The PDK used here is ASAP7 with modified .lib files: the timing, capacitance and power values were changed, while the .lef, .gds and wire RC files are unchanged. All results below are for the modified .lib, and differ from what the original PDK gives.

### src/rtl/pack_receiver.sv
// pack_receiver: hard-decision I/Q receiver with error-tolerant preamble hunt,
// payload de-framing into MSB-first bytes and a small output FIFO.
module pack_receiver #(
    parameter int                   SIZE_SAMPLE     = 33,
    parameter int                   SIZE_BIT_PACK   = 1976,
    parameter int                   SIZE_PREAMBLE   = 32,
    parameter logic [SIZE_PREAMBLE-1:0] PREAMBLE    = 32'h1ACFFC1D,
    parameter int                   MAX_ERR         = 2,
    parameter int                   SIZE_OUTPUT_BIT = 8,
    parameter int                   FIFO_DEPTH      = 4
) (
    input  logic                       i_clk,
    input  logic                       i_reset,
    input  logic [79:0]                i_data,
    input  logic                       i_valid_input,
    output logic                       o_ready,
    output logic [SIZE_OUTPUT_BIT-1:0] o_data,
    output logic                       o_valid_output,
    input  logic                       i_ready,
    output logic                       o_last,
    output logic                       o_lock
);

    localparam int NUM_BYTES  = (SIZE_BIT_PACK - SIZE_PREAMBLE) / SIZE_OUTPUT_BIT;
    localparam int BYTE_CNT_W = $clog2(NUM_BYTES);
    localparam int BIT_CNT_W  = $clog2(SIZE_OUTPUT_BIT);
    localparam int PTR_W      = $clog2(FIFO_DEPTH);
    localparam logic [BYTE_CNT_W-1:0] LAST_BYTE = BYTE_CNT_W'(NUM_BYTES - 1);
    localparam logic [BIT_CNT_W-1:0]  LAST_BIT  = BIT_CNT_W'(SIZE_OUTPUT_BIT - 1);
    localparam logic [PTR_W:0]        FULL_CNT  = (PTR_W + 1)'(FIFO_DEPTH);

    typedef enum logic {HUNT, PAYLOAD} state_t;

    state_t                       state_q, state_d;
    logic [SIZE_SAMPLE-1:0]       i_cur, i_prev;
    logic [SIZE_SAMPLE:0]         sum;
    logic                         bit_dec, accept, phase, lock_phase;
    logic [SIZE_PREAMBLE-2:0]     shift_q [2];
    logic [SIZE_PREAMBLE-1:0]     next_shift;
    int                           err_cnt;
    logic                         hit;
    logic [SIZE_OUTPUT_BIT-2:0]   byte_q;
    logic [SIZE_OUTPUT_BIT-1:0]   byte_next;
    logic [BIT_CNT_W-1:0]         bit_cnt;
    logic [BYTE_CNT_W-1:0]        byte_cnt;
    logic                         payload_bit, byte_done, pack_done;
    logic                         wr_pend, wr_last;
    logic [SIZE_OUTPUT_BIT-1:0]   wr_data;
    logic [SIZE_OUTPUT_BIT-1:0]   fifo_data [FIFO_DEPTH];
    logic                         fifo_last [FIFO_DEPTH];
    logic [PTR_W-1:0]             wr_ptr, rd_ptr;
    logic [PTR_W:0]               count;
    logic                         rd_en;
    logic                         unused_bits;

    // Sum of two consecutive I samples, sign-extended so it cannot overflow
    assign i_cur   = i_data[SIZE_SAMPLE-1:0];
    assign sum     = {i_prev[SIZE_SAMPLE-1], i_prev} + {i_cur[SIZE_SAMPLE-1], i_cur};
    assign bit_dec = sum[SIZE_SAMPLE];
    assign accept  = i_valid_input && o_ready;

    assign unused_bits = ^{i_data[79:SIZE_SAMPLE], sum[SIZE_SAMPLE-1:0]};

    assign next_shift = {shift_q[phase], bit_dec};

    always_comb begin
        err_cnt = 0;
        for (int k = 0; k < SIZE_PREAMBLE; k++)
            err_cnt += int'(next_shift[k] ^ PREAMBLE[k]);
    end

    assign hit = (err_cnt <= MAX_ERR);

    assign payload_bit = accept && (state_q == PAYLOAD) && (phase == lock_phase);
    assign byte_next   = {byte_q, bit_dec};
    assign byte_done   = payload_bit && (bit_cnt == LAST_BIT);
    assign pack_done   = byte_done && (byte_cnt == LAST_BYTE);

    always_comb begin
        state_d = state_q;
        unique case (state_q)
            HUNT:    if (accept && hit) state_d = PAYLOAD;
            PAYLOAD: if (pack_done) state_d = HUNT;
            default: state_d = HUNT;
        endcase
    end

    always_ff @(posedge i_clk or negedge i_reset) begin
        if (!i_reset) state_q <= HUNT;
        else          state_q <= state_d;
    end

    always_ff @(posedge i_clk or negedge i_reset) begin
        if (!i_reset) begin
            i_prev     <= '0;
            phase      <= 1'b0;
            lock_phase <= 1'b0;
            shift_q[0] <= '0;
            shift_q[1] <= '0;
            byte_q     <= '0;
            bit_cnt    <= '0;
            byte_cnt   <= '0;
            wr_pend    <= 1'b0;
            wr_last    <= 1'b0;
            wr_data    <= '0;
        end else begin
            wr_pend <= byte_done;
            if (accept) begin
                i_prev <= i_cur;
                phase  <= ~phase;
            end
            if (accept && state_q == HUNT) begin
                shift_q[phase] <= next_shift[SIZE_PREAMBLE-2:0];
                if (hit) begin
                    lock_phase <= phase;
                    bit_cnt    <= '0;
                    byte_cnt   <= '0;
                end
            end
            if (payload_bit) begin
                byte_q  <= byte_next[SIZE_OUTPUT_BIT-2:0];
                bit_cnt <= bit_cnt + 1'b1;
            end
            // Completed byte is staged one cycle, then written to the FIFO
            if (byte_done) begin
                wr_data  <= byte_next;
                wr_last  <= (byte_cnt == LAST_BYTE);
                byte_cnt <= byte_cnt + 1'b1;
            end
            if (pack_done) begin
                shift_q[0] <= '0;
                shift_q[1] <= '0;
            end
        end
    end

    assign rd_en = o_valid_output && i_ready;

    always_ff @(posedge i_clk or negedge i_reset) begin
        if (!i_reset) begin
            wr_ptr <= '0;
            rd_ptr <= '0;
            count  <= '0;
            for (int k = 0; k < FIFO_DEPTH; k++) begin
                fifo_data[k] <= '0;
                fifo_last[k] <= 1'b0;
            end
        end else begin
            if (wr_pend) begin
                fifo_data[wr_ptr] <= wr_data;
                fifo_last[wr_ptr] <= wr_last;
                wr_ptr <= wr_ptr + 1'b1;
            end
            if (rd_en) rd_ptr <= rd_ptr + 1'b1;
            unique case ({wr_pend, rd_en})
                2'b10:   count <= count + 1'b1;
                2'b01:   count <= count - 1'b1;
                default: count <= count;
            endcase
        end
    end

    assign o_ready        = (count != FULL_CNT);
    assign o_valid_output = (count != '0);
    assign o_data         = o_valid_output ? fifo_data[rd_ptr] : '0;
    assign o_last         = o_valid_output && fifo_last[rd_ptr];
    assign o_lock         = (state_q == PAYLOAD);

endmodule
### config.mk
export PLATFORM = asap7
export DESIGN_NAME = pack_receiver
export DESIGN_NICKNAME = d
export VERILOG_FILES = /design/src/rtl/pack_receiver.sv
export SDC_FILE = /design/constraint.sdc
export NUM_CORES = 1
export LEC_CHECK = 0
export BUFFER_PORTS_ARGS = -buffer_cell BUFx2_ASAP7_75t_R
export CELL_PAD_IN_SITES_DETAIL_PLACEMENT = 1
export CELL_PAD_IN_SITES_GLOBAL_PLACEMENT = 2
export CORE_UTILIZATION = 42
export CORNER = WC
export DETAILED_ROUTE_END_ITERATION = 16
export PLACE_DENSITY_LB_ADDON = 0.1
export SLEW_MARGIN = 20
export SYNTH_ARGS = -nofsm -noshare
export SYNTH_HDL_FRONTEND = slang
export SYNTH_SLANG_ARGS = --single-unit
export WC_NLDM_LIB_FILES = /design/modified/asap7sc7p5t_AO_RVT_SS_nldm_211120.lib /design/modified/asap7sc7p5t_INVBUF_RVT_SS_nldm_220122.lib /design/modified/asap7sc7p5t_OA_RVT_SS_nldm_211120.lib /design/modified/asap7sc7p5t_SIMPLE_RVT_SS_nldm_211120.lib /design/modified/asap7sc7p5t_SEQ_RVT_SS_nldm_220123.lib
### constraint.sdc
# times in ps, capacitances in fF
create_clock -name i_clk -period 1419 [get_ports i_clk]
set_input_delay 141.9 -clock i_clk [delete_from_list [all_inputs] [get_ports i_clk]]
set_output_delay 141.9 -clock i_clk [all_outputs]
set_load 1 [all_outputs]
### asap7_excerpts/config.mk
# Some lines of asap7/config.mk
# The design's config.mk overrides what is set with ?=.
export DONT_USE_CELLS          = *x1p*_ASAP7* *xp*_ASAP7*
export DONT_USE_CELLS          += SDF* ICG*
export MIN_ROUTING_LAYER       ?= M2
export MIN_CLK_ROUTING_LAYER   ?= M4
export MAX_ROUTING_LAYER       ?= M7
### asap7_excerpts/tech.lef
# Some lines of asap7/lef/asap7_tech_1x_201209.lef
LAYER M2
  TYPE ROUTING ;
  DIRECTION HORIZONTAL ;
  WIDTH 0.018 ;
  PITCH 0.045 0.036 ;
END M2
LAYER M3
  TYPE ROUTING ;
  DIRECTION VERTICAL ;
  PITCH 0.036 ;
  WIDTH 0.018 ;
END M3
LAYER M4
  TYPE ROUTING ;
  DIRECTION HORIZONTAL ;
  PITCH 0.048 ;
  WIDTH 0.024 ;
END M4
LAYER M5
  TYPE ROUTING ;
  DIRECTION VERTICAL ;
  PITCH 0.048 ;
  WIDTH 0.024 ;
END M5
LAYER M6
  TYPE ROUTING ;
  DIRECTION HORIZONTAL ;
  PITCH 0.064 ;
  WIDTH 0.032 ;
END M6
LAYER M7
  TYPE ROUTING ;
  DIRECTION VERTICAL ;
  PITCH 0.064 ;
  WIDTH 0.032 ;
  TYPE ROUTING ;
  DIRECTION VERTICAL ;
END M7
# Some lines of asap7/lef/asap7sc7p5t_28_R_1x_220121a.lef
SITE asap7sc7p5t
  CLASS CORE ;
  SIZE 0.054 BY 0.270 ;
END asap7sc7p5t
### asap7_excerpts/setRC.tcl
# Some lines of asap7/setRC.tcl
# Resistance in kohm and capacitance in fF, per um of wire. Final timing uses extracted values instead.
set_layer_rc -layer M2 -resistance 4.62311E-02 -capacitance 1.84542E-01
set_layer_rc -layer M3 -resistance 3.63251E-02 -capacitance 1.53955E-01
set_layer_rc -layer M4 -resistance 2.03083E-02 -capacitance 1.89434E-01
set_layer_rc -layer M5 -resistance 1.93005E-02 -capacitance 1.71593E-01
set_layer_rc -layer M6 -resistance 1.18619E-02 -capacitance 1.76146E-01
set_layer_rc -layer M7 -resistance 1.25311E-02 -capacitance 1.47030E-01
set_wire_rc -signal -resistance 3.23151E-02 -capacitance 1.73323E-01
set_wire_rc -clock -resistance 5.13971E-02 -capacitance 1.44549E-01
### asap7_excerpts/modified/cells.lib
/* Modified .lib (not the original ASAP7 values) */
/* An excerpt, not the whole library; the values are the modified ones that the flow read. Cells:
   for some kinds of gate, the type with the most total area after synthesis of the first run. Some
   cells of the worst setup path after layout of the first run are included. Some of that path's
   arcs have their delay table, with only the index points near the path's slews and loads. Of an
   arc's conditions, only those that set its delay on the path are kept. The other tables are
   samples, cut to their first index points. All files have the units and conditions of the first.
   Other cells, attributes and tables are omitted. */
/* /design/modified/asap7sc7p5t_AO_RVT_SS_nldm_211120.lib (modified) */
library (asap7sc7p5t_AO_RVT_SS_nldm_211120) {
  delay_model : table_lookup;
  capacitive_load_unit (1,ff);
  leakage_power_unit : "1pW";
  time_unit : "1ps";
  voltage_unit : "1V";
  nom_voltage : 0.63;
  lu_table_template (delay_template_7x7_x1) {
    variable_1 : input_net_transition;
    variable_2 : total_output_net_capacitance;
  }
  cell (AO21x1_ASAP7_75t_R) {
    area : 0.08748;
    leakage_power () {
      value : 3446.43;
    }
    pin (Y) {
      direction : output;
      function : "(A1 * A2) + (B)";
    }
    pin (A1) {
      direction : input;
      capacitance : 0.612262;
    }
    pin (A2) {
      direction : input;
      capacitance : 0.62862;
    }
    pin (B) {
      direction : input;
      capacitance : 0.629678;
    }
  }
  cell (AOI211x1_ASAP7_75t_R) {
    area : 0.17496;
    pin (Y) {
      direction : output;
      function : "(!A1 * !B * !C) + (!A2 * !B * !C)";
      timing () {
        related_pin : "A1";
        timing_sense : negative_unate;
        timing_type : combinational;
        cell_rise (delay_template_7x7_x1) {
          index_1 ("20, 40");
          index_2 ("1.44, 2.88, 5.76");
          values ( \
            "25.3258, 36.8127, 59.718", \
            "28.5658, 40.1003, 63.0089" \
          );
        }
      }
    }
    pin (A1) {
      direction : input;
      capacitance : 0.90527;
    }
    pin (A2) {
      direction : input;
      capacitance : 1.00301;
    }
    pin (B) {
      direction : input;
      capacitance : 0.975938;
    }
    pin (C) {
      direction : input;
      capacitance : 1.07625;
    }
  }
}
/* /design/modified/asap7sc7p5t_INVBUF_RVT_SS_nldm_220122.lib (modified) */
library (asap7sc7p5t_INVBUF_RVT_SS_nldm_211120) {
  lu_table_template (delay_template_7x7_x1) {
    variable_1 : input_net_transition;
    variable_2 : total_output_net_capacitance;
  }
  cell (BUFx2_ASAP7_75t_R) {
    area : 0.0729;
    leakage_power () {
      value : 3394.62;
    }
    pin (Y) {
      direction : output;
      function : "A";
    }
    pin (A) {
      direction : input;
      capacitance : 0.622995;
    }
  }
  cell (BUFx3_ASAP7_75t_R) {
    area : 0.08748;
    pin (Y) {
      direction : output;
      function : "A";
      timing () {
        related_pin : "A";
        timing_sense : positive_unate;
        timing_type : combinational;
        cell_fall (delay_template_7x7_x1) {
          index_1 ("10, 20, 40, 80, 160");
          index_2 ("1.44, 2.88");
          values ( \
            "40.9696, 46.2187", \
            "46.6339, 51.8883", \
            "57.4108, 62.6251", \
            "73.8325, 79.5469", \
            "95.37, 101.56" \
          );
        }
      }
    }
    pin (A) {
      direction : input;
      capacitance : 0.72288;
    }
  }
  cell (INVx1_ASAP7_75t_R) {
    area : 0.04374;
    leakage_power () {
      value : 898.091;
    }
    pin (Y) {
      direction : output;
      function : "!A";
      timing () {
        related_pin : "A";
        timing_sense : negative_unate;
        timing_type : combinational;
        cell_rise (delay_template_7x7_x1) {
          index_1 ("20, 40, 80");
          index_2 ("1.44, 2.88");
          values ( \
            "18.2262, 26.6772", \
            "24.4118, 33.5843", \
            "32.7614, 45.4308" \
          );
        }
      }
    }
    pin (A) {
      direction : input;
      capacitance : 0.515102;
    }
  }
}
/* /design/modified/asap7sc7p5t_OA_RVT_SS_nldm_211120.lib (modified) */
library (asap7sc7p5t_OA_RVT_SS_nldm_211120) {
  lu_table_template (delay_template_7x7_x1) {
    variable_1 : input_net_transition;
    variable_2 : total_output_net_capacitance;
  }
  power_lut_template (power_template_7x7_x1) {
    variable_1 : input_transition_time;
    variable_2 : total_output_net_capacitance;
  }
  cell (OA211x2_ASAP7_75t_R) {
    area : 0.11664;
    pin (Y) {
      direction : output;
      function : "(A1 * B * C) + (A2 * B * C)";
      timing () {
        related_pin : "B";
        timing_sense : positive_unate;
        timing_type : combinational;
        when : "(A1 * A2 * C)";
        cell_fall (delay_template_7x7_x1) {
          index_1 ("20, 40");
          index_2 ("1.44, 2.88");
          values ( \
            "67.3587, 74.6392", \
            "75.5772, 82.8528" \
          );
        }
      }
    }
    pin (A1) {
      direction : input;
      capacitance : 0.543022;
    }
    pin (A2) {
      direction : input;
      capacitance : 0.577684;
    }
    pin (B) {
      direction : input;
      capacitance : 0.43793;
    }
    pin (C) {
      direction : input;
      capacitance : 0.450187;
    }
  }
  cell (OAI22x1_ASAP7_75t_R) {
    area : 0.1458;
    leakage_power () {
      value : 2650.04;
    }
    pin (Y) {
      direction : output;
      function : "(!A1 * !A2) + (!B1 * !B2)";
      internal_power () {
        related_pin : "B2";
        when : "(!A1 * A2 * !B1)";
        rise_power (power_template_7x7_x1) {
          index_1 ("5, 10");
          index_2 ("0.72, 1.44");
          values ( \
            "0.219332, 0.220026", \
            "0.216657, 0.217012" \
          );
        }
      }
    }
    pin (A1) {
      direction : input;
      capacitance : 1.18365;
    }
    pin (A2) {
      direction : input;
      capacitance : 1.34975;
    }
    pin (B1) {
      direction : input;
      capacitance : 1.08021;
    }
    pin (B2) {
      direction : input;
      capacitance : 1.24616;
    }
  }
}
/* /design/modified/asap7sc7p5t_SIMPLE_RVT_SS_nldm_211120.lib (modified) */
library (asap7sc7p5t_SIMPLE_RVT_SS_nldm_211120) {
  lu_table_template (delay_template_7x7_x1) {
    variable_1 : input_net_transition;
    variable_2 : total_output_net_capacitance;
  }
  power_lut_template (power_template_7x7_x1) {
    variable_1 : input_transition_time;
    variable_2 : total_output_net_capacitance;
  }
  cell (AND2x2_ASAP7_75t_R) {
    area : 0.08748;
    leakage_power () {
      value : 2777.91;
    }
    pin (Y) {
      direction : output;
      function : "(A * B)";
      timing () {
        related_pin : "A";
        timing_sense : positive_unate;
        timing_type : combinational;
        cell_rise (delay_template_7x7_x1) {
          index_1 ("5, 10");
          index_2 ("1.44, 2.88, 5.76");
          values ( \
            "33.9979, 40.8149, 52.8216", \
            "35.7112, 42.5248, 54.5399" \
          );
        }
      }
    }
    pin (A) {
      direction : input;
      capacitance : 0.438546;
    }
    pin (B) {
      direction : input;
      capacitance : 0.48058;
    }
  }
  cell (FAx1_ASAP7_75t_R) {
    area : 0.20412;
    leakage_power () {
      value : 5288.29;
    }
    pin (CON) {
      direction : output;
      function : "(!A * !B) + (!A * !CI) + (!B * !CI)";
    }
    pin (SN) {
      direction : output;
      function : "(A * B * !CI) + (A * !B * CI) + (!A * B * CI) + (!A * !B * !CI)";
      timing () {
        related_pin : "B";
        timing_sense : non_unate;
        timing_type : combinational;
        cell_rise (delay_template_7x7_x1) {
          index_1 ("20, 40");
          index_2 ("0.72, 1.44, 2.88");
          values ( \
            "46.0386, 63.3358, 97.2298", \
            "51.5589, 68.7578, 102.648" \
          );
        }
      }
    }
    pin (A) {
      direction : input;
      capacitance : 1.68142;
    }
    pin (B) {
      direction : input;
      capacitance : 1.83977;
    }
    pin (CI) {
      direction : input;
      capacitance : 1.3961;
    }
  }
  cell (NAND2x1_ASAP7_75t_R) {
    area : 0.08748;
    leakage_power () {
      value : 1478.86;
    }
    pin (Y) {
      direction : output;
      function : "(!A) + (!B)";
      timing () {
        related_pin : "A";
        timing_sense : negative_unate;
        timing_type : combinational;
        cell_rise (delay_template_7x7_x1) {
          index_1 ("5, 10");
          index_2 ("0.72, 1.44");
          values ( \
            "17.5116, 23.0643", \
            "19.4351, 25.0355" \
          );
        }
      }
      internal_power () {
        related_pin : "B";
        rise_power (power_template_7x7_x1) {
          index_1 ("5, 10, 20");
          index_2 ("0.72, 1.44, 2.88");
          values ( \
            "0.165672, 0.170854, 0.174624", \
            "0.158868, 0.165357, 0.169851", \
            "0.153585, 0.157085, 0.163636" \
          );
        }
      }
    }
    pin (A) {
      direction : input;
      capacitance : 0.989642;
    }
    pin (B) {
      direction : input;
      capacitance : 0.989155;
    }
  }
  cell (NOR2x1_ASAP7_75t_R) {
    area : 0.08748;
    leakage_power () {
      value : 1920.59;
    }
    pin (Y) {
      direction : output;
      function : "(!A * !B)";
      timing () {
        related_pin : "B";
        timing_sense : negative_unate;
        timing_type : combinational;
        cell_fall (delay_template_7x7_x1) {
          index_1 ("20, 40, 80");
          index_2 ("1.44, 2.88");
          values ( \
            "28.1503, 38.5561", \
            "37.6705, 49.5374", \
            "51.4222, 67.7072" \
          );
        }
      }
    }
    pin (A) {
      direction : input;
      capacitance : 1.03423;
    }
    pin (B) {
      direction : input;
      capacitance : 1.05122;
    }
  }
  cell (OR4x1_ASAP7_75t_R) {
    area : 0.10206;
    leakage_power () {
      value : 1745.69;
    }
    pin (Y) {
      direction : output;
      function : "(A) + (B) + (C) + (D)";
    }
    pin (A) {
      direction : input;
      capacitance : 0.515209;
    }
    pin (B) {
      direction : input;
      capacitance : 0.474188;
    }
    pin (C) {
      direction : input;
      capacitance : 0.470443;
    }
    pin (D) {
      direction : input;
      capacitance : 0.4882;
    }
  }
  cell (OR4x2_ASAP7_75t_R) {
    area : 0.11664;
    pin (Y) {
      direction : output;
      function : "(A) + (B) + (C) + (D)";
      timing () {
        related_pin : "C";
        timing_sense : positive_unate;
        timing_type : combinational;
        cell_fall (delay_template_7x7_x1) {
          index_1 ("5, 10, 20");
          index_2 ("2.88, 5.76");
          values ( \
            "105.268, 120.927", \
            "106.711, 122.393", \
            "109.317, 124.994" \
          );
        }
      }
    }
    pin (A) {
      direction : input;
      capacitance : 0.513737;
    }
    pin (B) {
      direction : input;
      capacitance : 0.472224;
    }
    pin (C) {
      direction : input;
      capacitance : 0.470018;
    }
    pin (D) {
      direction : input;
      capacitance : 0.486655;
    }
  }
  cell (TIEHIx1_ASAP7_75t_R) {
    area : 0.04374;
    leakage_power () {
      value : 1.41065;
    }
    pin (H) {
      direction : output;
      function : "1";
    }
  }
  cell (XNOR2x2_ASAP7_75t_R) {
    area : 0.16038;
    leakage_power () {
      value : 4329.55;
    }
    pin (Y) {
      direction : output;
      function : "(A * B) + (!A * !B)";
      timing () {
        related_pin : "A";
        timing_sense : negative_unate;
        timing_type : combinational;
        when : "!B";
        cell_fall (delay_template_7x7_x1) {
          index_1 ("40, 80");
          index_2 ("1.44, 2.88, 5.76");
          values ( \
            "62.1239, 67.681, 76.6786", \
            "70.9354, 76.5282, 85.5282" \
          );
        }
      }
    }
    pin (A) {
      direction : input;
      capacitance : 1.13676;
    }
    pin (B) {
      direction : input;
      capacitance : 1.08208;
    }
  }
}
/* /design/modified/asap7sc7p5t_SEQ_RVT_SS_nldm_220123.lib (modified) */
library (asap7sc7p5t_SEQ_RVT_SS_nldm_220123) {
  lu_table_template (delay_template_7x7) {
    variable_1 : input_net_transition;
    variable_2 : total_output_net_capacitance;
  }
  power_lut_template (passive_power_template_7x1) {
    variable_1 : input_transition_time;
  }
  cell (DFFASRHQNx1_ASAP7_75t_R) {
    area : 0.37908;
    leakage_power () {
      value : 5726.28;
    }
    pin (QN) {
      direction : output;
      function : "IQN";
      timing () {
        related_pin : "CLK";
        timing_sense : non_unate;
        timing_type : rising_edge;
        cell_rise (delay_template_7x7) {
          index_1 ("40, 80");
          index_2 ("1.44, 2.88");
          values ( \
            "106.612, 121.572", \
            "118.71, 133.673" \
          );
        }
      }
    }
    pin (CLK) {
      direction : input;
      capacitance : 0.48172;
      internal_power () {
        when : "(!D * !RESETN * !SETN * !QN)";
        rise_power (passive_power_template_7x1) {
          index_1 ("5, 10");
          values ( \
            "0.125238, 0.124311" \
          );
        }
      }
    }
    pin (D) {
      direction : input;
      capacitance : 0.58587;
    }
    pin (RESETN) {
      direction : input;
      capacitance : 0.781468;
    }
    pin (SETN) {
      direction : input;
      capacitance : 1.13932;
    }
    ff (IQN,IQNN) {
      clear : "!SETN";
      clocked_on : "CLK";
      next_state : "!D";
      preset : "!RESETN";
    }
  }
}
Results with the modified .lib:
# After elaboration in Yosys (flattened, before gate mapping)
# Cells that the tools add are included.
dict set report op_classes {
  addsub 38
  order_cmp 6
  n_eq_ne 6
  n_mux 31
  reduce_logical 21
  bitwise_logic 24
}
# op count
set ops {}
lappend ops {{31-bit 2-to-1 mux} 4}
lappend ops {{62-bit 2-to-1 mux} 2}
lappend ops {{62-bit bitwise mux} 1}
lappend ops {{8-bit 2-to-1 mux} 7}
lappend ops {{33-bit by 33-bit adder with 34-bit output} 1}
lappend ops {{31-bit by 1-bit adder with 32-bit output} 1}
lappend ops {{32-bit bitwise mux} 1}
lappend ops {{32-bit by 3-bit <= comparator with 1-bit output (second input constant)} 1}
lappend ops {{30-bit by 1-bit adder with 31-bit output} 1}
lappend ops {{31-bit demux with 1-bit select} 1}
lappend ops {{29-bit by 1-bit adder with 30-bit output} 1}
lappend ops {{28-bit by 1-bit adder with 29-bit output} 1}
lappend ops {{27-bit by 1-bit adder with 28-bit output} 1}
lappend ops {{26-bit by 1-bit adder with 27-bit output} 1}
lappend ops {{25-bit by 1-bit adder with 26-bit output} 1}
lappend ops {{24-bit by 1-bit adder with 25-bit output} 1}
lappend ops {{23-bit by 1-bit adder with 24-bit output} 1}
lappend ops {{22-bit by 1-bit adder with 23-bit output} 1}
lappend ops {{21-bit by 1-bit adder with 22-bit output} 1}
lappend ops {{20-bit by 1-bit adder with 21-bit output} 1}
lappend ops {{1-bit NOT} 21}
lappend ops {{19-bit by 1-bit adder with 20-bit output} 1}
lappend ops {{18-bit by 1-bit adder with 19-bit output} 1}
lappend ops {{17-bit by 1-bit adder with 18-bit output} 1}
lappend ops {{45 further kinds} 72}
dict set report word_totals {
  output_inout_bits 12
  input_bits 84
  reg_bits 169
  wordCells 149
}

# Depth between registers and ports, before layout
# Gate-level depths: netlist of the first run.
dict set report logic_depth {
  word_depth 39
  depth_mapped 26
}

# Worst setup path after synthesis of the first run
# No wires, ideal clock.
dict set report synth_path {
  kind {input-to-reg}
  startpoint {input i_data[16]}
  endpoint {register byte_cnt[1]}
  n_path_buf 1
  arrival_time_ps 1351.7
  setup_ps 14.7
  slack_ps 52.6
  required_time_ps 1404.3
  stages 22
  path_cell_list {XNOR2x2 > OA211x2 > OA211x2 > OA211x2 > AO21x1 > AOI211x1 > NOR2x1 > FAx1 > INVx1 > FAx1 > FAx1 > FAx1 > FAx1 > INVx1 > FAx1 > OR4x1 > AO21x1 > OR4x1 > BUFx2 > AND2x2 > OR2x2 > OA21x2}
}
dict set report synth_via {
  elab_chain_len 36
}
# item line
set synth_rtl {}
lappend synth_rtl {{start, declared} 14} ;# input logic [79:0] i_data,
lappend synth_rtl {{33-bit by 33-bit adder with 34-bit output} 58} ;# assign sum = {i_prev[SIZE_SAMPLE-1], i_prev} + {i_cur[SIZE_SAMPLE-1], i_cur};
lappend synth_rtl {{1-bit NOT (no line)} --}
lappend synth_rtl {{1-bit by 1-bit adder with 2-bit output} 69} ;# err_cnt += int'(next_shift[k] ^ PREAMBLE[k]);
lappend synth_rtl {{2-bit by 1-bit adder with 3-bit output} 69}
lappend synth_rtl {{3-bit by 1-bit adder with 4-bit output} 69}
lappend synth_rtl {{4-bit by 1-bit adder with 5-bit output} 69}
lappend synth_rtl {{5-bit by 1-bit adder with 6-bit output} 69}
lappend synth_rtl {{6-bit by 1-bit adder with 7-bit output} 69}
lappend synth_rtl {{(+20 left out)} --}
lappend synth_rtl {{27-bit by 1-bit adder with 28-bit output} 69}
lappend synth_rtl {{28-bit by 1-bit adder with 29-bit output} 69}
lappend synth_rtl {{29-bit by 1-bit adder with 30-bit output} 69}
lappend synth_rtl {{30-bit by 1-bit adder with 31-bit output} 69}
lappend synth_rtl {{31-bit by 1-bit adder with 32-bit output} 69}
lappend synth_rtl {{32-bit by 3-bit <= comparator with 1-bit output} 72} ;# assign hit = (err_cnt <= MAX_ERR);
lappend synth_rtl {{2-bit nonzero test (no line)} --}
lappend synth_rtl {{2-bit AND reduction (no line)} --}
lappend synth_rtl {{end signal, assigned} 128} ;# byte_cnt <= byte_cnt + 1'b1;
lappend synth_rtl {{end, declared} 45} ;# logic [BYTE_CNT_W-1:0] byte_cnt;
# Every way passes these cells.
# A chain may end at the register's enable or synchronous reset.

# Worst setup path after layout of the first run
dict set report layout_path {
  startpoint {register i_prev[16]}
  endpoint {register state_q, in the netlist o_lock}
}
dict set report layout_via {
  elab_chain_len 37
}
# item line
set layout_rtl {}
lappend layout_rtl {{start, declared} 35} ;# logic [SIZE_SAMPLE-1:0] i_cur, i_prev;
lappend layout_rtl {{start signal, assigned} 109} ;# i_prev <= i_cur;
lappend layout_rtl {{33-bit by 33-bit adder with 34-bit output} 58}
lappend layout_rtl {{1-bit NOT (no line)} --}
lappend layout_rtl {{1-bit by 1-bit adder with 2-bit output} 69}
lappend layout_rtl {{2-bit by 1-bit adder with 3-bit output} 69}
lappend layout_rtl {{3-bit by 1-bit adder with 4-bit output} 69}
lappend layout_rtl {{4-bit by 1-bit adder with 5-bit output} 69}
lappend layout_rtl {{5-bit by 1-bit adder with 6-bit output} 69}
lappend layout_rtl {{6-bit by 1-bit adder with 7-bit output} 69}
lappend layout_rtl {{(+22 left out)} --}
lappend layout_rtl {{29-bit by 1-bit adder with 30-bit output} 69}
lappend layout_rtl {{30-bit by 1-bit adder with 31-bit output} 69}
lappend layout_rtl {{31-bit by 1-bit adder with 32-bit output} 69}
lappend layout_rtl {{32-bit by 3-bit <= comparator with 1-bit output} 72}
lappend layout_rtl {{1-bit logical AND} 82} ;# HUNT: if (accept && hit) state_d = PAYLOAD;
lappend layout_rtl {{1-bit 2-to-1 mux} 82}
lappend layout_rtl {{1-bit one-hot mux with 2 select lines} 81} ;# unique case (state_q)
lappend layout_rtl {{net state_d} 34} ;# state_t state_q, state_d;
lappend layout_rtl {{end signal, assigned} 90} ;# else state_q <= state_d;
lappend layout_rtl {{end, declared} 34}
# The timed path passes the listed nets, and every way through them passes these cells.

# The excerpt's cells in the synthesized netlist of the first run
# lib_cell count total_area_um2
set synth_cells_by_type {}
lappend synth_cells_by_type {DFFASRHQNx1 169 64.065}
lappend synth_cells_by_type {OAI22x1 48 6.998}
lappend synth_cells_by_type {NAND2x1 79 6.911}
lappend synth_cells_by_type {AND2x2 70 6.124}
lappend synth_cells_by_type {INVx1 119 5.205}
lappend synth_cells_by_type {AO21x1 55 4.811}
lappend synth_cells_by_type {FAx1 23 4.695}
lappend synth_cells_by_type {OA211x2 39 4.549}
lappend synth_cells_by_type {BUFx2 41 2.989}
lappend synth_cells_by_type {XNOR2x2 18 2.887}
lappend synth_cells_by_type {OR4x1 9 0.919}
lappend synth_cells_by_type {NOR2x1 9 0.787}
lappend synth_cells_by_type {BUFx3 5 0.437}
lappend synth_cells_by_type {AOI211x1 2 0.350}
lappend synth_cells_by_type {TIEHIx1 1 0.044}
lappend synth_cells_by_type {{other types (20)} 189 21.185}
lappend synth_cells_by_type {total 876 132.955}

# Cell delays on the worst setup path of the routed design of the first run
# Extracted parasitics: loads include the wires, and delays are computed at the effective capacitance, not at the whole load.
dict set report layout_launch {
  kind {reg-to-reg}
  launch_clk_at_ps 229.6
}
# lib_cell arc edge_in_out input_wire_delay_ps input_slew_ps fanout load_fF arc_delay_ps t_out_ps
set layout_arcs {}
lappend layout_arcs {DFFASRHQNx1 {CLK to QN} {rise to rise} 0.0 47.1 2 1.85 112.9 342.5}
lappend layout_arcs {XNOR2x2 {A to Y} {rise to fall} 0.2 53.1 1 0.50 61.4 404.1}
lappend layout_arcs {OA211x2 {C to Y} {fall to fall} 0.0 14.7 2 1.18 67.1 471.2}
lappend layout_arcs {OA211x2 {B to Y} {fall to fall} 0.1 26.5 2 1.75 71.5 542.8}
lappend layout_arcs {OA211x2 {C to Y} {fall to fall} 0.2 30.2 1 0.67 71.0 614.0}
lappend layout_arcs {AO21x1 {A2 to Y} {fall to fall} 0.0 23.8 1 1.66 33.1 647.1}
lappend layout_arcs {AOI211x1 {A1 to Y} {fall to rise} 0.3 20.9 2 1.90 29.1 676.5}
lappend layout_arcs {NOR2x1 {B to Y} {rise to fall} 0.2 46.4 1 2.22 46.5 723.2}
lappend layout_arcs {FAx1 {A to CON} {fall to rise} 0.3 53.4 2 1.85 48.5 772.0}
lappend layout_arcs {FAx1 {CON to SN} {rise to fall} 0.0 73.1 1 0.59 24.8 796.8}
lappend layout_arcs {INVx1 {A to Y} {fall to rise} 0.0 35.4 1 1.96 26.1 822.9}
lappend layout_arcs {FAx1 {A to SN} {rise to fall} 0.2 33.8 1 1.72 81.7 904.9}
lappend layout_arcs {FAx1 {A to SN} {fall to fall} 0.1 74.1 1 1.95 96.0 1000.9}
lappend layout_arcs {FAx1 {B to CON} {fall to rise} 0.1 83.6 1 0.56 43.1 1044.2}
lappend layout_arcs {INVx1 {A to Y} {rise to fall} 0.0 54.7 1 1.70 25.9 1070.1}
lappend layout_arcs {FAx1 {A to CON} {fall to rise} 0.0 27.8 1 0.56 28.7 1098.8}
lappend layout_arcs {INVx1 {A to Y} {rise to fall} 0.0 43.5 1 1.94 24.8 1123.6}
lappend layout_arcs {FAx1 {B to SN} {fall to rise} 0.1 27.4 1 0.59 44.9 1168.5}
lappend layout_arcs {INVx1 {A to Y} {rise to fall} 0.0 50.9 1 0.64 17.3 1185.8}
lappend layout_arcs {OR4x1 {D to Y} {fall to fall} 0.1 17.3 1 0.89 83.2 1269.1}
lappend layout_arcs {AO21x1 {B to Y} {fall to fall} 0.1 32.7 1 0.55 30.9 1300.1}
lappend layout_arcs {OR4x2 {C to Y} {fall to fall} 0.0 12.5 4 4.88 117.6 1417.7}
lappend layout_arcs {BUFx3 {A to Y} {fall to fall} 0.9 66.8 2 1.83 69.9 1488.5}
lappend layout_arcs {BUFx3 {A to Y} {fall to fall} 0.1 24.7 2 2.15 51.7 1540.3}
lappend layout_arcs {OAI21x1 {B to Y} {fall to rise} 0.2 23.4 1 0.82 16.7 1557.2}
dict set report layout_capture {
  arrival_time_ps 1557.3
  required_time_ps 1601.6
  slack_ps 44.3
}

Results with the modified .lib:
==> impl_metrics.json, run 1 <==
{
  "outcome": "complete, no violations",
  "die_h_um": 19.79,
  "seq_area_frac_synth": 0.4819,
  "ys_ff_latch": 169,
  "cp-end-kind": "flip-flop",
  "netlist.area_leader.share": 0.4819,
  "drt_iter0_markers": 218,
  "num_rows": 65,
  "timing.hold.ws_ps": 14.21,
  "worst_pin_slew_ps": 236.6,
  "root_buffer": "BUFx4",
  "hp-class": "input port to flip-flop",
  "hpwl_mm": 1.797,
  "wl_per_cell_um": 2.024,
  "cts_sinks": 169,
  "vias": 8729,
  "cts_buffers": 17,
  "pin_count": 96,
  "maxSlewViolCount": 0,
  "finish.utilization": 0.4983,
  "cp_data_arrival_time_ps": 1557,
  "clkTransAtPathRegs_ps": 47,
  "ys.flop_type": "DFFASRHQNx1",
  "gp_congestion": 0.5226,
  "track_usage": 0.08400,
  "crit_type": "flip-flop to flip-flop",
  "start_util": 0.4264,
  "drc": 0,
  "fin_cells": 1273,
  "yosysMostFrequentCell": "DFFASRHQNx1",
  "yosys.area.top_type": "DFFASRHQNx1",
  "clk_latency_ps": 230,
  "grt_pass1_wl_mm": 4.212,
  "timing.fmax_mhz": 727.4,
  "place_ws_ps": -46.92,
  "via_per_inst": 6.857,
  "drv_cap": 0,
  "finalCritPeriodShare": 0.9688,
  "clock_skew_ps": 17.88,
  "synthDistinctLibCells": 35,
  "worstSetupStartpointType": "flip-flop",
  "max_slew_margin": 0.2607,
  "drt_pre_antenna_iters": 4,
  "ys_warn_count": 1,
  "core-area_um2": 311.8,
  "synthTopCellsByCount": "DFFASRHQNx1 (169), INVx1 (119), NAND2x1 (79)",
  "setup_slack_ps": 44.30,
  "syn_area_um2": 133.0,
  "synth_area_leaders": "DFFASRHQNx1 (48%), OAI22x1 (5.3%), OA21x2 (5.2%)",
  "nFillCells": 2028,
  "postLayoutCellArea_um2": 155.4,
  "place_area_um2": 146.9,
  "ys_async_sr_fraction": 1.000,
  "synthCells": 876,
  "crit_required_ps": 1602,
  "grt_max_degree": 75,
  "vdd_drop_max_mv": 2.348,
  "antenna_left": 0,
  "cts_tree": "built",
  "die_area_um2": 391.7,
  "dp.cells": 1205,
  "rsz0062_at_grt": "false",
  "grt-ovfl-total": 0,
  "clock_path_buffers": 2,
  "final-setup-viol-count": 0,
  "port_buffers": 48,
  "area_delta_synth_final_pct": 16.87,
  "grt_pass1_vias": 8282,
  "powerDensity_nw_per_um2": 2323,
  "fp.dieW_um": 19.79,
  "path_max_fanout": 4,
  "layout_min_cycle_time_ps": 1375,
  "antennaDiodeCount": 0,
  "hold_violations": 0,
  "htreeDepth": 4,
  "routed_wl_mm": 2.577,
  "drive_gt1_frac": 0.3167,
  "avgSynthCellArea_um2": 0.1518,
  "layout.nets": 1238,
  "power.leakage_nw": 2252
}
## cell type report
cell class                      count  area (um2)  area share
Sequential cell                   169       64.06      0.4123
Multi-Input combinational cell    539       59.94      0.3858
Timing Repair Buffer              116       10.16     0.06540
Tie cell                          169       7.392     0.04757
Inverter                          119       5.220     0.03359
Tap cell                          130       3.791     0.02440
Clock buffer                       19       3.718     0.02393
Clock inverter                     12       1.094    0.007038
## cells by family after synthesis
logic type	Yosys count	share of synthesized area
adders and majority gates	24	0.03630
buffers and inverters	167	0.06711
xor gates and xnor gates	22	0.02654
other	1	0.0003290
and+or+nand+nor	205	0.1378
DFF	169	0.4819
AOI/OAI and AO/OA	288	0.2500
## final timing paths
path | to | from | cells after the start | slack [ps]
worst max-delay path | o_lock$_DFF_PN0_ | i_prev[16]$_DFFE_PN0P_ | 23 | 44
worst min-delay path | count[1]$_DFFE_PN0P_ | i_ready | 4 | 14
worst max register to register | o_lock$_DFF_PN0_ | i_prev[16]$_DFFE_PN0P_ | 23 | 44
worst min register to register | shift_q[2]$_DFFE_PN0P_ | shift_q[1]$_DFFE_PN0P_ | 1 | 88
max in group asynchronous | shift_q[32]$_DFFE_PN0P_ | i_reset | 9 | 878
min in group asynchronous | shift_q[45]$_DFFE_PN0P_ | i_reset | 4 | 48
## repair_timing
action,CTS,global route
setup buffers,0,1
hold buffers,28,2
setup endpoints to repair,0,3
resized for setup,0,1
hold endpoints to repair,99,25
## per-layer routing
metal	wire length (um)	share of wire	track usage	vias to the layer above
M5	41	0.016	0.01899	0
M3	1325	0.51	0.1746	273
M1	-	-	-	3265
M7	0	0	0	-
M2	1069	0.41	0.1974	5157
M6	0	0	0	0
M4	139	0.054	0.01868	34
## through the flow
stage | TNS, ps | power, mW
2_1_floorplan | 0 | 0.2482
3_3_place_gp | -141.9 | 0.2739
3_5_place_dp | -147.6 | 0.2763
4_1_cts | 0 | 0.3647
5_1_grt | 0 | 0.3814
6_report | 0 | 0.3610
## power by group
group	switching, mW	total, mW	internal [mW]
clock network	0.0464	0.0872	0.0406
registers	0.0203	0.0882	0.0673
logic	0.113	0.186	0.0712
total	0.180	0.361	0.179
## cell usage in the layout (no fill, tap or decap), types with 5 or more instances in the layout
cell type / count
NOR2x1: 9
AND3x1: 18
DFFASRHQNx1: 169
AO221x1: 5
AO32x1: 15
AO21x1: 55
TIEHIx1: 169
FAx1: 23
OA21x2: 68
BUFx10: 16
AO22x1: 8
BUFx2: 93
OA211x2: 39
OR3x1: 8
OAI21x1: 11
OAI22x1: 48
AOI21x1: 25
OR2x2: 5
OR4x1: 8
INVx1: 120
XNOR2x2: 18
BUFx6f: 8
AND2x2: 70
NAND2x1: 79
BUFx3: 8
## sequential cells by signal, summed over array words and instances (netlist names), 4 cells and up
register   flops
fifo_data     32
byte_cnt       8
wr_data        8
shift_q       62
fifo_last      4
byte_q         7
i_prev        33
## worst max-delay path: stages (launching register included)
cell         delay [ps]
DFFASRHQNx1         113
XNOR2x2              61
OA211x2              67
OA211x2              72
OA211x2              71
AO21x1               33
AOI211x1             29
NOR2x1               47
FAx1                 73
INVx1                26
FAx1                 82
FAx1                 96
FAx1                 43
INVx1                26
FAx1                 29
INVx1                25
FAx1                 45
INVx1                17
OR4x1                83
AO21x1               31
OR4x2               118
BUFx3                70
BUFx3                52
OAI21x1              17
(Power assumes the default switching activity.)
==> inputs of run 2 (changes only) <==
--- a/config.mk
+++ b/config.mk
@@ -11,6 +11,7 @@
 export CORE_UTILIZATION = 42
 export CORNER = WC
 export DETAILED_ROUTE_END_ITERATION = 16
+export MAX_ROUTING_LAYER = M5
 export PLACE_DENSITY_LB_ADDON = 0.1
 export SLEW_MARGIN = 20
 export SYNTH_ARGS = -nofsm -noshare
Results with the modified .lib:
==> impl_metrics.json, run 2 (synthesized netlist as in run 1, its figures left out) <==
{
  "outcome": "complete, no violations",
  "area_delta_synth_final_pct": 16.68,
  "cp-end-kind": "flip-flop",
  "r2r_cells": 23,
  "timing.hold.ws_ps": 13.01,
  "routed_wl_mm": 2.562,
  "drt_iter0_markers": 189,
  "final-setup-viol-count": 0,
  "maxSlewViolCount": 0,
  "pin_count": 96,
  "hold_violations": 0,
  "top_regs": "shift_q x62, i_prev x33, fifo_data x32",
  "gp_congestion": 0.5675,
  "worst_pin_slew_ps": 240.6,
  "clk_latency_ps": 230,
  "grt_pass1_vias": 8286,
  "fin_cells": 1272,
  "timing.fmax_mhz": 729.8,
  "dp.cells": 1205,
  "via_per_inst": 6.810,
  "clkTransAtPathRegs_ps": 46,
  "die_h_um": 19.79,
  "vdd_drop_max_mv": 1.738,
  "die_area_um2": 391.7,
  "layout.nets": 1237,
  "clock_path_buffers": 2,
  "max_slew_margin": 0.2481,
  "hp-start": "i_ready",
  "grt_pass1_wl_mm": 4.195,
  "clock_skew_ps": 18.79,
  "cts_tree": "built",
  "vias": 8662,
  "slowest_delay_ps": 117,
  "largest_register_ff_count": 62,
  "crit_type": "flip-flop to flip-flop",
  "port_buffers": 48,
  "fp.dieW_um": 19.79,
  "htreeDepth": 4,
  "drc": 0,
  "drive_gt1_frac": 0.3161,
  "hp-class": "input port to flip-flop",
  "crit_slowest_cell": "OR4x2",
  "critPathMostFrequentCell": "FAx1",
  "drt_pre_antenna_iters": 4,
  "antennaDiodeCount": 0,
  "cts_buffers": 17,
  "hold_depth": 4,
  "track_usage": 0.1087,
  "crit_required_ps": 1601,
  "cts_sinks": 169,
  "grt_max_degree": 67,
  "path_max_fanout": 4,
  "num_rows": 65,
  "power_uw": 360.3,
  "drv_cap": 0,
  "timing.reg2reg.setup_slack_ps": 49,
  "setup-tns-final_ps": 0,
  "hpwl_mm": 1.782,
  "final_cell_mix": "DFFASRHQNx1 (169), TIEHIx1 (169), INVx1 (121), BUFx2 (93), NAND2x1 (78)",
  "powerDensity_nw_per_um2": 2323,
  "antenna_left": 0,
  "rsz0062_at_grt": "true",
  "grt-ovfl-total": 0,
  "max_flop_register": "shift_q",
  "cp_data_arrival_time_ps": 1552,
  "layout_min_cycle_time_ps": 1370,
  "start_util": 0.4264,
  "root_buffer": "BUFx4",
  "power.leakage_nw": 2237,
  "finalCritPeriodShare": 0.9657,
  "holdPathEnd": "count[1]$_DFFE_PN0P_",
  "worstSetupStartpointType": "flip-flop",
  "path_cells": "XNOR2x2 -> OA211x2 -> OA211x2 -> OA211x2 -> AO21x1 -> AOI211x1 -> NOR2x1 -> FAx1 -> INVx1 -> FAx1 -> FAx1 -> FAx1 -> INVx1 -> FAx1 -> INVx1 -> FAx1 -> INVx1 -> OR4x1 -> AO21x1 -> OR4x2 -> BUFx3 -> BUFx6f -> OAI21x1",
  "wl_per_cell_um": 2.014,
  "r2r_start": "i_prev[16]$_DFFE_PN0P_",
  "core-area_um2": 311.8,
  "r2r_end": "o_lock$_DFF_PN0_"
}
-- run 2: cell types whose count changed in the layout (fill, tap and decap cells not counted), sizes merged --
cell / before / now
INV: 131 / 130
BUF: 135 / 134
CKINVDC: 0 / 1
-- run 2: stage by stage --
stage          setup WS (ps)  utilization  instance area, um2
6_report               48.74       0.4975               155.1
5_1_grt              -0.4252       0.4975               155.1
4_1_cts                11.54       0.4943               154.1
3_5_place_dp          -49.10       0.4713               146.9
3_3_place_gp          -45.49       0.4694               146.4
2_1_floorplan          52.58            -               140.3
-- run 2: area by class of cell --
class | instances | area [um2]
clock buffer | 19 | 3.718
clock inverter | 12 | 1.283
fill | 2023 | 156.7
inverter | 119 | 5.220
multi-input combinational | 539 | 60.00
sequential | 169 | 64.06
tap | 130 | 3.791
tie | 169 | 7.392
timing repair buffer | 115 | 9.667
-- run 2: where the power goes --
group | switching [mW] | total (mW) | internal (mW) | leakage [nW]
Sequential | 0.0204 | 0.0883 | 0.0673 | 599
Combinational | 0.112 | 0.185 | 0.0709 | 1480
Clock | 0.0466 | 0.0874 | 0.0406 | 159
-- run 2: worst max-delay path: cells and delay by family (launching register included) --
kind            cells  cell delay [ps]
simple gates        3              242
flops               1              114
xor+xnor            1               62
buf+inv             6              214
compound gates      7              317
fa+ha+maj           6              370
-- run 2: routing by layer --
metal,GRT usage,up-vias,routed length [um]
M6,-,0,0
M1,-,3263,-
M5,0.01657,0,40
M2,0.1983,5110,1079
M7,-,-,0
M4,0.01898,35,124
M3,0.1725,254,1318
-- run 2: worst max-delay path by stage --
stage          slack [ps]              startpoint                       to  cells after the start
6_report               49  i_prev[16]$_DFFE_PN0P_         o_lock$_DFF_PN0_                     23
3_3_place_gp          -45              i_data[12]         o_lock$_DFF_PN0_                     21
3_5_place_dp          -49              i_data[12]         o_lock$_DFF_PN0_                     21
4_1_cts                12  i_prev[16]$_DFFE_PN0P_         o_lock$_DFF_PN0_                     20
5_1_grt              -0.4  i_prev[16]$_DFFE_PN0P_         o_lock$_DFF_PN0_                     20
2_1_floorplan          53              i_data[16]  byte_cnt[1]$_DFFE_PN0P_                     22
-- run 2: what timing repair did --
item	CTS	global route
hold buffers	30	0
hold endpoints to repair	98	0
gates resized for setup	0	3
endpoints found under the setup margin	0	4
setup buffers	0	2
==> inputs of run 3 (changes only) <==
--- a/config.mk
+++ b/config.mk
@@ -5,13 +5,13 @@
 export SDC_FILE = /design/constraint.sdc
 export NUM_CORES = 1
 export LEC_CHECK = 0
-export BUFFER_PORTS_ARGS = -buffer_cell BUFx2_ASAP7_75t_R
 export CELL_PAD_IN_SITES_DETAIL_PLACEMENT = 1
 export CELL_PAD_IN_SITES_GLOBAL_PLACEMENT = 2
-export CORE_UTILIZATION = 42
+export CORE_UTILIZATION = 44
 export CORNER = WC
+export CTS_CLUSTER_SIZE = 40
 export DETAILED_ROUTE_END_ITERATION = 16
-export MAX_ROUTING_LAYER = M5
+export DONT_BUFFER_PORTS = 1
 export PLACE_DENSITY_LB_ADDON = 0.1
 export SLEW_MARGIN = 20
 export SYNTH_ARGS = -nofsm -noshare
Results with the modified .lib:
==> impl_metrics.json, run 3 (synthesized netlist as in run 1, its figures left out) <==
{
  "via_per_inst": 6.988,
  "drv_cap": 0,
  "timing.fmax_mhz": 724.7,
  "track_usage": 0.08732,
  "power.share.switching": 0.5080,
  "drt_iter0_markers": 229,
  "gp_congestion": 0.5610,
  "drc": 0,
  "m4_length_um": 160,
  "outcome": "complete, no violations",
  "root_buffer": "BUFx4",
  "clkTransAtPathRegs_ps": 46,
  "drive_gt1_frac": 0.3161,
  "p_sw_uw": 183.5,
  "port_buffers": 0,
  "vias": 8875,
  "finalCritPeriodShare": 0.9725,
  "grt_pass1_wl_mm": 4.257,
  "path_max_fanout": 5,
  "final-setup-viol-count": 0,
  "drt_pre_antenna_iters": 4,
  "fp.dieW_um": 19.38,
  "num_rows": 64,
  "htreeDepth": 4,
  "wl_m2_mm": 1.078,
  "grt-ovfl-total": 0,
  "max_slew_margin": 0.2700,
  "clk_latency_ps": 232,
  "worst_pin_slew_ps": 233.6,
  "worstSetupStartpointType": "flip-flop",
  "top_regs": "shift_q x62, i_prev x33, fifo_data x32",
  "start_util": 0.4439,
  "core-area_um2": 299.5,
  "die_area_um2": 375.7,
  "cp-end-kind": "flip-flop",
  "hpwl_mm": 1.685,
  "grt_use_m4": 0.02234,
  "clock_path_buffers": 2,
  "crit_type": "flip-flop to flip-flop",
  "power_frac_comb": 0.515,
  "hold_violations": 0,
  "largest_register_ff_count": 62,
  "area_delta_synth_final_pct": 17.15,
  "rsz0062_at_grt": "true",
  "busiest_layer": "M2",
  "power_uw": 361.2,
  "antennaDiodeCount": 0,
  "routed_wl_mm": 2.703,
  "cts_buffers": 17,
  "clock_skew_ps": 17.80,
  "p_seq_frac": 0.247,
  "cts_sinks": 169,
  "m3_usage": 0.1795,
  "powerDensity_nw_per_um2": 2319,
  "nFillCells": 1975,
  "pin_count": 96,
  "gr-usage-m2": 0.2035,
  "clkPwrFrac": 0.238,
  "cp_data_arrival_time_ps": 1573,
  "final_cell_mix": "DFFASRHQNx1 (169), TIEHIx1 (169), INVx1 (119), BUFx2 (95), NAND2x1 (79)",
  "wl_m3_mm": 1.401,
  "maxSlewViolCount": 0,
  "timing.hold.ws_ps": 16.24,
  "crit_required_ps": 1612,
  "die_h_um": 19.38,
  "power.leakage_nw": 2293,
  "finish.utilization": 0.5200,
  "grt_pass1_vias": 8348,
  "layout_min_cycle_time_ps": 1380,
  "vdd_drop_max_mv": 1.232,
  "hp-class": "input port to flip-flop",
  "layout.nets": 1237,
  "intPower_uw": 175.4,
  "antenna_left": 0,
  "grt_max_degree": 170,
  "cts_tree": "built",
  "wl_per_cell_um": 2.128,
  "max_flop_register": "shift_q"
}
## run 3: power groups by stage
stage               Combinational, mW  Clock (mW)  Sequential, mW
CTS                             0.183      0.0876          0.0897
floorplan                       0.163           0          0.0854
finish                          0.186      0.0859          0.0892
detailed placement              0.177           0          0.0911
global route                    0.198      0.0911          0.0911
global placement                0.176           0          0.0910
## run 3: worst paths after layout
path                                         from  slack (ps)  cells after the start                 endpoint
max                        i_prev[15]$_DFFE_PN0P_          39                     20   lock_phase$_DFFE_PN0P_
min                                    i_data[22]          16                      4   i_prev[22]$_DFFE_PN0P_
max reg2reg                i_prev[15]$_DFFE_PN0P_          39                     20   lock_phase$_DFFE_PN0P_
min reg2reg                shift_q[1]$_DFFE_PN0P_          83                      1   shift_q[2]$_DFFE_PN0P_
max in group asynchronous                 i_reset        1292                      3   i_prev[18]$_DFFE_PN0P_
min in group asynchronous                 i_reset          21                      3  byte_cnt[5]$_DFFE_PN0P_
## run 3: cell type report
cell class / count / area, um2 / share of cell area
Sequential cell: 169 / 64.06 / 0.4113
Multi-Input combinational cell: 540 / 60.10 / 0.3858
Timing Repair Buffer: 114 / 10.37 / 0.06655
Tie cell: 169 / 7.392 / 0.04746
Inverter: 119 / 5.220 / 0.03351
Tap cell: 128 / 3.732 / 0.02396
Clock buffer: 18 / 3.543 / 0.02275
Clock inverter: 13 / 1.341 / 0.008612
## run 3: routing by layer
| metal | vias to the layer above | share of wire |
|---|---|---|
| M3 | 336 | 0.52 |
| M5 | 0 | 0.023 |
| M4 | 55 | 0.059 |
| M6 | 0 | 0 |
| M7 | - | 0 |
| M2 | 5219 | 0.40 |
| M1 | 3265 | - |
## run 3: through the flow
| step | worst slack, ps | TNS (ps) | instances | cell area, um2 |
|---|---|---|---|---|
| 5_1_grt | -7.045 | -7.045 | 1270 | 155.8 |
| 2_1_floorplan | 52.58 | 0 | 1044 | 140.3 |
| 3_3_place_gp | -25.61 | -46.32 | 1143 | 142.0 |
| 6_report | 39.08 | 0 | 1270 | 155.8 |
| 3_5_place_dp | -22.27 | -38.05 | 1143 | 142.0 |
| 4_1_cts | 21.97 | 0 | 1252 | 152.7 |
## run 3: worst max-delay path, cell delays in order, from the launching register on
cell and delay, ps:
DFFASRHQNx1 113, XNOR2x2 62, OA211x2 64, OA211x2 70, OA211x2 70, AO21x1 32, AOI211x1 31, NOR2x1 47
FAx1 72, INVx1 25, FAx1 73, FAx1 93, FAx1 97, FAx1 43, INVx1 27, FAx1 85
OA22x2 63, OR4x2 129, BUFx3 75, NAND2x1 22, OA21x2 43
## run 3: timing repair
action / 4_1_cts / 5_1_grt
hold endpoints to repair: 209 / 40
setup endpoints to repair: 1 / 3
setup buffers: 0 / 3
cloned: 0 / 1
pin swaps: 0 / 2
hold buffers: 78 / 3
